## config.mk

```make
export PLATFORM = ihp-sg13g2
export DESIGN_NAME = regfile_nport
export DESIGN_NICKNAME = d
export VERILOG_FILES = /design/src/rtl/regfile_pkg.sv /design/src/rtl/regfile_rdport.sv /design/src/rtl/regfile_nport.sv
export SDC_FILE = /design/constraint.sdc
export NUM_CORES = 1
export LEC_CHECK = 0
export BUFFER_PORTS_ARGS = -buffer_cell sg13g2_buf_2
export CORE_MARGIN = 30
export CORE_UTILIZATION = 56
export DETAILED_ROUTE_END_ITERATION = 10
export GPL_TIMING_DRIVEN = 0
export PLACE_DENSITY = 0.81
export SLEW_MARGIN = 20
export SYNTH_ARGS = -nofsm -noshare
export SYNTH_HDL_FRONTEND = slang
export SYNTH_SLANG_ARGS = --single-unit
```

## constraint.sdc

```tcl
create_clock -name clk -period 0.8 [get_ports clk]
set_input_delay 0.08 -clock clk [delete_from_list [all_inputs] [get_ports clk]]
set_output_delay 0.08 -clock clk [all_outputs]
set_load 0.005 [all_outputs]
```

## src/rtl/regfile_pkg.sv

```systemverilog
// regfile_pkg: shared constants and helpers for the parametrised register file.
//   DEFAULT_DATA_W / DEFAULT_ADDR_W : default register width and address width
//   calc_num_regs()                 : register count derived from the address width
//   RESET_BIT                       : fill value for every state bit at reset
package regfile_pkg;

  localparam int unsigned DEFAULT_DATA_W = 8;
  localparam int unsigned DEFAULT_ADDR_W = 2;

  // Every register and output register clears to all zeros.
  localparam logic RESET_BIT = 1'b0;

  // Every address encoding selects a real register, so the count is a full power of two.
  function automatic int unsigned calc_num_regs(input int unsigned addr_w);
    return 32'd1 << addr_w;
  endfunction

endpackage

```

## src/rtl/regfile_rdport.sv

```systemverilog
// regfile_rdport: combinational value select for one read port.
// The selected value is registered by the top level.
// Build option: `define REGFILE_BYPASS_EN to forward same-edge write data to the port.
// Ports:
//   regs    in  NUM_REGS x DATA_W  current storage contents
//   rd_addr in  ADDR_W             read address for this port
//   wr_en   in  1                  write strobe (used only for bypass)
//   wr_addr in  ADDR_W             write address (used only for bypass)
//   wr_data in  DATA_W             write data (used only for bypass)
//   value   out DATA_W             value to capture into this port's output register
module regfile_rdport
  import regfile_pkg::*;
#(
  parameter int unsigned DATA_W   = DEFAULT_DATA_W,
  parameter int unsigned ADDR_W   = DEFAULT_ADDR_W,
  parameter bit          ZERO_REG = 1'b0,
  localparam int unsigned NUM_REGS = calc_num_regs(ADDR_W)
) (
  input  logic [NUM_REGS-1:0][DATA_W-1:0] regs,
  input  logic [ADDR_W-1:0]               rd_addr,
  input  logic                            wr_en,
  input  logic [ADDR_W-1:0]               wr_addr,
  input  logic [DATA_W-1:0]               wr_data,
  output logic [DATA_W-1:0]               value
);

  logic addr_is_zero;
  logic bypass_hit;

  assign addr_is_zero = (rd_addr == '0);

`ifdef REGFILE_BYPASS_EN
  // A write dropped by the zero register needs no separate test here: the
  // zero-register select below takes priority over the bypass.
  assign bypass_hit = wr_en && (wr_addr == rd_addr);
`else
  assign bypass_hit = 1'b0;

  logic unused_wr;
  assign unused_wr = ^{wr_en, wr_addr, wr_data};
`endif

  always_comb begin
    // NOTE: the default assignment comes first, so every path drives value and no latch is inferred.
    value = regs[rd_addr];
    if (ZERO_REG && addr_is_zero) begin
      value = '0;
    end else if (bypass_hit) begin
      value = wr_data;
    end
  end

endmodule

```

## src/rtl/regfile_nport.sv

```systemverilog
// regfile_nport: parametrised register file with two registered read ports,
// one synchronous write port, and a destination-field pass-through.
// Build option: `define REGFILE_BYPASS_EN makes a same-edge write visible to a read of the same address.
// Parameters: DATA_W (register width), ADDR_W (address width, NUM_REGS = 2**ADDR_W),
//             ZERO_REG (1 = register 0 reads as zero and ignores writes).
// Ports:
//   clk      in  1       rising-edge clock
//   rst_n    in  1       asynchronous active-low reset
//   rd_en    in  1       capture a read of both ports this cycle
//   ra_addr  in  ADDR_W  port A read address
//   rb_addr  in  ADDR_W  port B read address
//   dest_in  in  ADDR_W  destination field, registered along with the reads
//   wr_en    in  1       write strobe
//   wr_addr  in  ADDR_W  write address
//   wr_data  in  DATA_W  write data
//   ra_data  out DATA_W  registered port A data
//   rb_data  out DATA_W  registered port B data
//   dest_out out ADDR_W  registered dest_in
//   rd_valid out 1       one-cycle strobe: ra_data/rb_data/dest_out were just updated
module regfile_nport
  import regfile_pkg::*;
#(
  parameter int unsigned DATA_W   = DEFAULT_DATA_W,
  parameter int unsigned ADDR_W   = DEFAULT_ADDR_W,
  parameter bit          ZERO_REG = 1'b0
) (
  input  logic              clk,
  input  logic              rst_n,
  input  logic              rd_en,
  input  logic [ADDR_W-1:0] ra_addr,
  input  logic [ADDR_W-1:0] rb_addr,
  input  logic [ADDR_W-1:0] dest_in,
  input  logic              wr_en,
  input  logic [ADDR_W-1:0] wr_addr,
  input  logic [DATA_W-1:0] wr_data,
  output logic [DATA_W-1:0] ra_data,
  output logic [DATA_W-1:0] rb_data,
  output logic [ADDR_W-1:0] dest_out,
  output logic              rd_valid
);

  localparam int unsigned NUM_REGS = calc_num_regs(ADDR_W);

  logic [NUM_REGS-1:0][DATA_W-1:0] regs;
  logic [DATA_W-1:0]               ra_value;
  logic [DATA_W-1:0]               rb_value;
  logic                            wr_accept;

  // With the zero register enabled, writes to address 0 are discarded.
  assign wr_accept = wr_en && !(ZERO_REG && (wr_addr == '0));

  regfile_rdport #(
    .DATA_W  (DATA_W),
    .ADDR_W  (ADDR_W),
    .ZERO_REG(ZERO_REG)
  ) u_rdport_a (
    .regs   (regs),
    .rd_addr(ra_addr),
    .wr_en  (wr_en),
    .wr_addr(wr_addr),
    .wr_data(wr_data),
    .value  (ra_value)
  );

  regfile_rdport #(
    .DATA_W  (DATA_W),
    .ADDR_W  (ADDR_W),
    .ZERO_REG(ZERO_REG)
  ) u_rdport_b (
    .regs   (regs),
    .rd_addr(rb_addr),
    .wr_en  (wr_en),
    .wr_addr(wr_addr),
    .wr_data(wr_data),
    .value  (rb_value)
  );

  // NOTE: the storage array is inside the async reset on purpose: the register file
  // must read back all zeros after reset, so it is built from flops, not RAM.
  always_ff @(posedge clk or negedge rst_n) begin
    if (!rst_n) begin
      regs <= {NUM_REGS{{DATA_W{RESET_BIT}}}};
    end else if (wr_accept) begin
      // NOTE: sequential state uses non-blocking assignments, so the read ports on
      // this edge still see the contents from before the write.
      regs[wr_addr] <= wr_data;
    end
  end

  always_ff @(posedge clk or negedge rst_n) begin
    if (!rst_n) begin
      ra_data  <= {DATA_W{RESET_BIT}};
      rb_data  <= {DATA_W{RESET_BIT}};
      dest_out <= {ADDR_W{RESET_BIT}};
      rd_valid <= RESET_BIT;
    end else begin
      rd_valid <= rd_en;
      if (rd_en) begin
        ra_data  <= ra_value;
        rb_data  <= rb_value;
        dest_out <= dest_in;
      end
    end
  end

endmodule

```

==> results_dict.tcl, run 1 <==
set metrics [dict create \
    min_path_type "input port to flip-flop" \
    metal2_length_um 4120 \
    die_h_um 148 \
    swShare 0.176 \
    worstMarginPinSlew_ns 0.453 \
    syn_area_per_cell_sq_um 23.4 \
    synth_area_leaders "dfrbpq_1, mux2_1, a22oi_1" \
    dp_hpwl_um 5880 \
    final-hold-violation-count 0 \
    ys_seq_area_frac 0.576 \
    overflow 0 \
    timing.hold.ws_ns 0.0407 \
    drt_pass1_iterations 4 \
    crit_fanout 8 \
    ys_types 16 \
    r2r-start "regs[18]" \
    yosysWarnings 1 \
    cts-root-buf "buf_4" \
    n_antenna_cell 0 \
    outcome "completed" \
    ys_ff_latch 51 \
    place_area_sq_um 4750 \
    max_freq_ghz 1.38 \
    ant_nets 0 \
    start_util 0.571 \
    cts_max_level 3 \
    critPathKind "input port to flip-flop" \
    netlist.area_leader.share 0.576 \
    track_usage 0.0501 \
    min_from "dest_in[1]" \
    finalNetCount 266 \
    ir_drop_v 0.00449 \
    core_sq_um 7600 \
    drt-initial-drc-count 84 \
    detailroute.via_count 1596 \
    fp-row-count 23 \
    area_growth_syn_to_layout_pct 14.3 \
    synthCells 185 \
    startpoint_type "input port" \
    port_buffers 36 \
    p_int_uw 4970 \
    vias_per_cell 6.41 \
    clockBufferDepth 2 \
    p_switching_uw 1060 \
    drt_wl_total_um 7880 \
    cap_viol_max_count 0 \
    p_per_area_nw_per_um2 1220 \
    fillerInstances 366 \
    p_clk_frac 0.158 \
    crit_required_ns 0.91 \
    syn_nets 205 \
    min_period_ns 0.723 \
    taps 0 \
    clk_latency_ns 0.23 \
    crit_arrival_ns 0.83 \
    wl_metal3_um 3610 \
    drive_above_1_share 0.245 \
    metal4_length_um 145 \
    ff2ff_setup_slack_ns 0.17 \
    grt_pass1_wl_um 11700 \
    p_leak_uw 0.197 \
    cts_inserted_buffers 9 \
    slew_headroom 0.819 \
    slew_violations 0 \
    finalSetupViolCount 0 \
    clk_pin_slew_ns 0.05 \
    num_io_pins 39 \
    fin_skew_ns 0.00602 \
    grt_pass1_vias 1639 \
    antenna_found_initial 0 \
    comb_power_share 0.145 \
    cp-end-kind "flip-flop" \
    rsz0062_at_grt "false" \
    min_period_over_period 0.904 \
    yosysTopAreaCell "dfrbpq_1" \
    final_area_sq_um 4950 \
    die_width_um 148 \
    drv_fanout 0 \
    startpoint "rd_en" \
    dieArea_sq_um 21900 \
    grt_max_degree 9 \
    tritoncts "done" \
    drc 0 \
    netlist_area_sq_um 4330 \
    cts.sink_count 51 \
    avgRoutedWirePerCell_um 31.6 \
    gp_congestion 0.573 \
    power_frac_seq 0.696 \
]
==> flip-flops by register name, indices dropped and copies added, names as in the netlist <==
| signal | count |
|---|---|
| ra_data | 8 |
| rd_valid | 1 |
| regs | 32 |
| rb_data | 8 |
| dest_out | 2 |
==> timing repair <==
action                                  in CTS  in global routing
endpoints found under the hold margin        1                  0
hold buffers                                 1                  0
gates cloned                                 0                  0
setup buffers                                0                  1
endpoints found under the setup margin      10                  7
resized for setup                            3                  1
pin swaps                                    0                  0
==> critical path: stages <==
cell and delay [ns]:
buf_2 0.07, buf_2 0.09, buf_1 0.17, buf_2 0.16, buf_2 0.16, o21ai_1 0.09
==> layer usage <==
| metal | vias up | share of wire | GRT usage |
|---|---|---|---|
| Metal1 | 826 | - | - |
| Metal2 | 740 | 0.52 | 0.122 |
| Metal3 | 30 | 0.46 | 0.0820 |
| Metal4 | 0 | 0.018 | 0 |
| Metal5 | - | 0 | 0 |
==> cells in the mapped netlist (all sizes together) <==
cell	n
nor2b	2
nor3	2
mux2	66
dfrbpq	51
o21ai	16
inv	18
nand3	2
buf	10
a22oi	16
and2	2
==> layout by cell type (no fill, tap or decap), drive strengths merged <==
cell type     n
and2          2
mux2         66
nor2b         2
a22oi        16
inv          23
dfrbpq       51
buf          68
o21ai        16
dlygate4sd3   1
nor3          2
nand3         2
==> kinds of logic after synthesis <==
| kind of cell | Yosys count | share of synthesized area |
|---|---|---|
| multiplexers | 66 | 0.276 |
| flip-flops | 51 | 0.576 |
| AO/OA/AOI/OAI | 32 | 0.0735 |
| buffers and inverters | 28 | 0.0527 |
| AND/OR/NAND/NOR | 8 | 0.0209 |
==> layout make-up <==
cell class	count	area, sq um	area share
clock inverters	5	27.2	0.00549
clock buffers	9	131	0.0264
repair buffers	50	459	0.0927
flip-flops and latches	51	2500	0.504
multi-input cells	106	1610	0.325
inverters	18	105	0.0212
plain buffers	10	125	0.0253
==> power by group through the flow <==
stage | registers, uW | logic, uW | clock network, uW
global placement | 4210 | 838 | 0
finish | 4200 | 876 | 954
floorplan | 4190 | 551 | 0
detailed placement | 4240 | 866 | 0
CTS | 4200 | 876 | 978
global route | 4240 | 954 | 1080
==> final timing paths <==
path	to	cells after the start
setup / recovery	ra_data[2]	6
max in group asynchronous	regs[16]	3
setup reg to reg	rb_data[2]	3
min in group asynchronous	regs[25]	2
hold reg to reg	rb_data[6]	2
hold / removal	dest_out[1]	2
==> through the flow <==
step	utilization	setup TNS, ns	cells	total power [uW]	worst slack (ns)
after global routing	0.652	0	249	6270	0.0249
after global placement	0.614	-7.24	221	5050	-0.132
after floorplan	-	0	185	4740	0.118
after CTS	0.649	0	248	6050	0.0198
final	0.652	0	249	6030	0.0771
after detailed placement	0.625	-5.89	233	5110	-0.289
Note: power is estimated with default switching activity, not from simulation.
==> run 2: changes to the inputs <==
--- a/config.mk
+++ b/config.mk
@@ -5,12 +5,13 @@
 export SDC_FILE = /design/constraint.sdc
 export NUM_CORES = 1
 export LEC_CHECK = 0
+export ABC_AREA = 1
 export BUFFER_PORTS_ARGS = -buffer_cell sg13g2_buf_2
 export CORE_MARGIN = 30
-export CORE_UTILIZATION = 56
+export CORE_UTILIZATION = 62
 export DETAILED_ROUTE_END_ITERATION = 10
 export GPL_TIMING_DRIVEN = 0
-export PLACE_DENSITY = 0.81
+export PLACE_DENSITY = 0.87
 export SLEW_MARGIN = 20
 export SYNTH_ARGS = -nofsm -noshare
 export SYNTH_HDL_FRONTEND = slang
==> constraint.sdc (replaced) <==
create_clock -name clk -period 0.9 [get_ports clk]
set_input_delay 0.09 -clock clk [delete_from_list [all_inputs] [get_ports clk]]
set_output_delay 0.09 -clock clk [all_outputs]
set_load 0.005 [all_outputs]
==> results_dict.tcl, run 2 <==
set metrics [dict create \
    grt_pass1_vias 2471 \
    antenna_found_initial 0 \
    fillerInstances 387 \
    track_usage 0.0617 \
    drive_above_1_share 0.154 \
    crit_chain "buf_2 -> buf_4 -> buf_1 -> inv_2 -> buf_2 -> buf_1 -> nand2_1 -> nand2_1" \
    rr_worst_depth 6 \
    slew_headroom 0.907 \
    r2r-start "regs[11]" \
    min_path_type "input port to flip-flop" \
    yosysWarnings 1 \
    largest_register_ffs 32 \
    grt_pass1_wl_um 15200 \
    die_h_um 149 \
    detailroute.via_count 2429 \
    yosys.area_share.simple 0.329 \
    timing.hold.ws_ns 0.0464 \
    rsz0062_at_grt "false" \
    synth_comb_area_leader "simple AND/OR/NAND/NOR gates" \
    fin_skew_ns 0.00695 \
    outcome "completed" \
    dp_hpwl_um 7800 \
    ant_nets 0 \
    finalNetCount 440 \
    final_cell_mix "nand2_1, dfrbpq_1, inv_1, buf_2, o21ai_1" \
    drt_pass1_iterations 4 \
    crit_fanout 8 \
    ys_seq_area_frac 0.507 \
    reg2reg_to "ra_data[3]" \
    clockBufferDepth 2 \
    ctsHoldBuffers 1 \
    synth_compound_area_frac 0.0589 \
    syn_nets 371 \
    gp_congestion 0.494 \
    max_freq_ghz 1.28 \
    min_period_over_period 0.865 \
    max_flop_register "regs" \
    clk_pin_slew_ns 0.04 \
    cts_resized 0 \
    dieArea_sq_um 22300 \
    port_buffers 36 \
    finalNonFillerCells 423 \
    critPathKind "input port to flip-flop" \
    avgRoutedWirePerCell_um 23.4 \
    finalWorstSetupSlack_ns 0.121 \
    ir_drop_v 0.0111 \
    ys_types 15 \
    num_io_pins 39 \
    largest_registers "regs x32, ra_data x8, rb_data x8" \
    pre_cts_slack_ns -0.140 \
    final-hold-violation-count 0 \
    cts_setup_buffers 0 \
    drc 0 \
    crit_buf_inv 6 \
    startpoint_type "input port" \
    ys_ff_latch 51 \
    finalPower_uw 5210 \
    grt_max_degree 9 \
    cap_viol_max_count 0 \
    cts.sink_count 51 \
    crit_slowest_cell "buf_1" \
    finalSetupViolCount 0 \
    min_period_ns 0.779 \
    synth_common_cells "nand2_1, dfrbpq_1, inv_1, o21ai_1, nand3_1" \
    start_util 0.639 \
    worstSetupPathDepth 8 \
    taps 0 \
    ff2ff_setup_slack_ns 0.24 \
    yosysTopAreaCell "dfrbpq_1" \
    synthMuxAreaShare 0.00736 \
    synth_area_leaders "dfrbpq_1, nand2_1, o21ai_1" \
    dp.cells 408 \
    overflow 0 \
    cp-end-kind "flip-flop" \
    cts_inserted_buffers 9 \
    ys.flop_type "dfrbpq_1" \
    area_growth_syn_to_layout_pct 13.2 \
    synth.most_common_cell "nand2_1" \
    vias_per_cell 5.74 \
    min_from "dest_in[1]" \
    holdPathEnd "dest_out[1]" \
    p_leak_uw 0.162 \
    drt_wl_total_um 9890 \
    seq_area_sq_um 2500 \
    core_sq_um 7720 \
    multi_input_area_sq_um 1950 \
    hold_path_depth 2 \
    cts_max_level 3 \
    fp-row-count 23 \
    cp_top_family "buffers and inverters" \
    die_width_um 149 \
    synthXorXnorAreaFrac 0 \
    drv_fanout 0 \
    netlist.area_leader.share 0.507 \
    slew_violations 0 \
    cts-root-buf "buf_4" \
    n_antenna_cell 0 \
    crit_arrival_ns 0.89 \
    layout.cells.most_common "nand2_1" \
    tritoncts "done" \
    p_per_area_nw_per_um2 933 \
    netlist_area_sq_um 4930 \
    worstMarginPinSlew_ns 0.234 \
    clk_latency_ns 0.24 \
    critical_path.max_stage_delay_ns 0.17 \
    syn_area_per_cell_sq_um 14.0 \
    crit_required_ns 1.02 \
    drt-initial-drc-count 151 \
    synthCells 351 \
]
[run 2: how the worst max path moves through the flow]
stage / from / endpoint
3_5_place_dp: rd_en / ra_data[3]
4_1_cts: rd_en / ra_data[3]
6_report: rd_en / ra_data[3]
2_1_floorplan: wr_en / regs[0]
5_1_grt: rd_en / rb_data[4]
3_3_place_gp: rst_n / ra_data[0]
[run 2: area by class of cell]
cell class | instances | area share
inverter | 38 | 0.0380
buffer | 15 | 0.0487
sequential | 51 | 0.448
timing repair buffer | 58 | 0.0887
clock inverter | 5 | 0.00487
clock buffer | 9 | 0.0234
multi-input combinational | 247 | 0.349
[run 2: per-layer routing]
layer | track usage | routed length, um | vias up
Metal5 | 0 | 58 | -
Metal4 | 0.00205 | 602 | 5
Metal3 | 0.0913 | 4130 | 86
Metal2 | 0.162 | 5090 | 1084
Metal1 | - | - | 1254
[run 2: where the power goes]
group / internal, uW / total [uW] / switching, uW
Clock: 385 / 858 / 473
Combinational: 326 / 749 / 423
Sequential: 3470 / 3600 / 133
[run 2: worst register-to-register path, stage delays in order (launching register included)]
cell and delay (ns):
dfrbpq_1 0.21, inv_1 0.06, nand2_1 0.04, nand3_1 0.09, nand2_1 0.05, nand2_1 0.05
nand2_1 0.04
[run 2: stage by stage]
stage	utilization	TNS, ns	area (sq um)
after CTS	0.723	0	5580
after floorplan	-	0	4930
after global placement	0.681	-0.647	5260
after detailed placement	0.701	-3.69	5410
after global routing	0.723	0	5580
final	0.723	0	5580
[run 2: kinds of logic (layout without fill, tap and decap cells)]
logic type      after synthesis  count (layout)
buf+inv                      53             125
compound gates               32              32
mux                           2               2
simple gates                213             213
flops                        51              51
==> run 3: changes to the inputs <==
--- a/config.mk
+++ b/config.mk
@@ -7,11 +7,12 @@
 export LEC_CHECK = 0
 export ABC_AREA = 1
 export BUFFER_PORTS_ARGS = -buffer_cell sg13g2_buf_2
+export CAP_MARGIN = 20
 export CORE_MARGIN = 30
-export CORE_UTILIZATION = 62
+export CORE_UTILIZATION = 57
 export DETAILED_ROUTE_END_ITERATION = 10
 export GPL_TIMING_DRIVEN = 0
-export PLACE_DENSITY = 0.87
+export PLACE_DENSITY = 0.81
 export SLEW_MARGIN = 20
 export SYNTH_ARGS = -nofsm -noshare
 export SYNTH_HDL_FRONTEND = slang
==> constraint.sdc (replaced) <==
create_clock -name clk -period 0.8 [get_ports clk]
set_input_delay 0.08 -clock clk [delete_from_list [all_inputs] [get_ports clk]]
set_output_delay 0.08 -clock clk [all_outputs]
set_load 0.005 [all_outputs]
==> results_dict.tcl, run 3 (synthesis results as in run 2) <==
set metrics [dict create \
    max_flop_register "regs" \
    drt_pass1_iterations 4 \
    die_h_um 153 \
    avgRoutedWirePerCell_um 22.3 \
    min_path_type "input port to flip-flop" \
    critPathKind "input port to flip-flop" \
    cp-end-kind "flip-flop" \
    antenna_found_initial 0 \
    final_cell_mix "nand2_1, dfrbpq_1, buf_2, inv_1, o21ai_1" \
    startpoint_type "input port" \
    top_layer "Metal4" \
    ant_nets 0 \
    wl_metal3_um 4140 \
    utilization 0.665 \
    finalNetCount 440 \
    worstMarginPinSlew_ns 0.224 \
    cts.sink_count 51 \
    overflow 0 \
    finalWorstSetupSlack_ns 0.0586 \
    r2r-start "regs[14]" \
    finalSetupViolCount 0 \
    crit_slowest_cell "buf_1" \
    n_antenna_cell 0 \
    grt_max_degree 9 \
    min_period_ns 0.741 \
    dp_hpwl_um 7720 \
    multi_input_area_sq_um 1950 \
    clk_latency_ns 0.23 \
    fin_skew_ns 0.00566 \
    drv_fanout 0 \
    largest_register_ffs 32 \
    clockBufferDepth 2 \
    final-hold-violation-count 0 \
    largest_registers "regs x32, ra_data x8, rb_data x8" \
    cp_top_family "buffers and inverters" \
    cap_viol_max_count 0 \
    clk_pin_slew_ns 0.04 \
    max_freq_ghz 1.35 \
    detailroute.via_count 2379 \
    num_io_pins 39 \
    seq_area_sq_um 2500 \
    cts-root-buf "buf_4" \
    taps 0 \
    cts_setup_buffers 0 \
    start_util 0.587 \
    critPathMostFrequentCell "buf_2" \
    die_width_um 153 \
    crit_chain "buf_2 -> buf_4 -> buf_1 -> inv_2 -> buf_2 -> buf_2 -> nand2_1 -> nand2_1" \
    grt_pass1_vias 2350 \
    area_growth_syn_to_layout_pct 13.4 \
    slew_headroom 0.911 \
    gp_congestion 0.500 \
    pre_cts_slack_ns -0.234 \
    layout.cells.most_common "nand2_1" \
    cts_inserted_buffers 9 \
    slew_violations 0 \
    tritoncts "done" \
    fp-row-count 24 \
    p_leak_uw 0.202 \
    min_period_over_period 0.927 \
    min_from "dest_in[1]" \
    p_per_area_nw_per_um2 1050 \
    crit_required_ns 0.91 \
    rsz0062_at_grt "false" \
    cts_max_level 3 \
    metal4_length_um 382 \
    grt_pass1_wl_um 14600 \
    drt_wl_total_um 9450 \
    core_sq_um 8400 \
    port_buffers 36 \
    critical_path.max_stage_delay_ns 0.17 \
    drive_above_1_share 0.161 \
    startpoint "rd_en" \
    drt-initial-drc-count 137 \
    dieArea_sq_um 23400 \
    crit_fanout 8 \
    vias_per_cell 5.62 \
    track_usage 0.0551 \
    fillerInstances 458 \
    outcome "completed" \
    metal2_length_um 4930 \
    drc 0 \
    crit_buf_inv 6 \
    ir_drop_v 0.0121 \
    crit_arrival_ns 0.85 \
]
==> run 3: power by group <==
| group | internal [uW] | total (uW) | switching [uW] |
|---|---|---|---|
| Clock | 433 | 971 | 538 |
| Combinational | 369 | 836 | 468 |
| Sequential | 3900 | 4040 | 139 |
| Total | 4700 | 5850 | 1140 |
==> run 3: final timing paths <==
path                       depth (start not counted)  slack [ns]           to
max                                                8        0.06   ra_data[6]
min                                                2        0.04  dest_out[1]
max reg2reg                                        6        0.16   rb_data[6]
min reg2reg                                        2        0.29      regs[6]
max in group asynchronous                          4        0.11  dest_out[1]
min in group asynchronous                          2        0.18   rb_data[4]
==> run 3: worst register-to-register path, stage by stage, from the launching register on <==
cell and delay (ns):
dfrbpq_1 0.20, inv_1 0.06, nand2_1 0.04, nand3_1 0.09, nand2_1 0.05, nand2_1 0.05
nand2_1 0.03
==> run 3: final cells by class <==
class | count | share of cell area
plain buffers | 15 | 0.0487
clock buffers | 9 | 0.0234
clock inverters | 5 | 0.00487
inverters | 38 | 0.0380
multi-input cells | 247 | 0.348
flip-flops and latches | 51 | 0.447
repair buffers | 58 | 0.0896
==> run 3: repair_timing <==
| item | CTS | global route |
|---|---|---|
| hold buffers | 1 | 0 |
| hold endpoints to repair | 1 | 0 |
| gates resized for setup | 0 | 3 |
| setup endpoints to repair | 0 | 15 |
==> run 3: routing by layer <==
metal / track usage / vias to the layer above
Metal1: - / 1257
Metal2: 0.139 / 1056
Metal3: 0.0862 / 66
Metal4: 0.000957 / 0
Metal5: 0 / -
==> run 3: through the flow <==
stage | instances | hold slack [ns] | instance area (sq um) | TNS [ns] | total power, uW
floorplan | 351 | 0.112 | 4930 | 0 | 4550
global placement | 387 | 0.178 | 5260 | -4.92 | 4840
detailed placement | 408 | 0.187 | 5410 | -10.21 | 4920
CTS | 423 | 0.0349 | 5580 | 0 | 5880
global route | 423 | 0.0208 | 5590 | 0 | 6070
finish | 423 | 0.0437 | 5590 | 0 | 5850
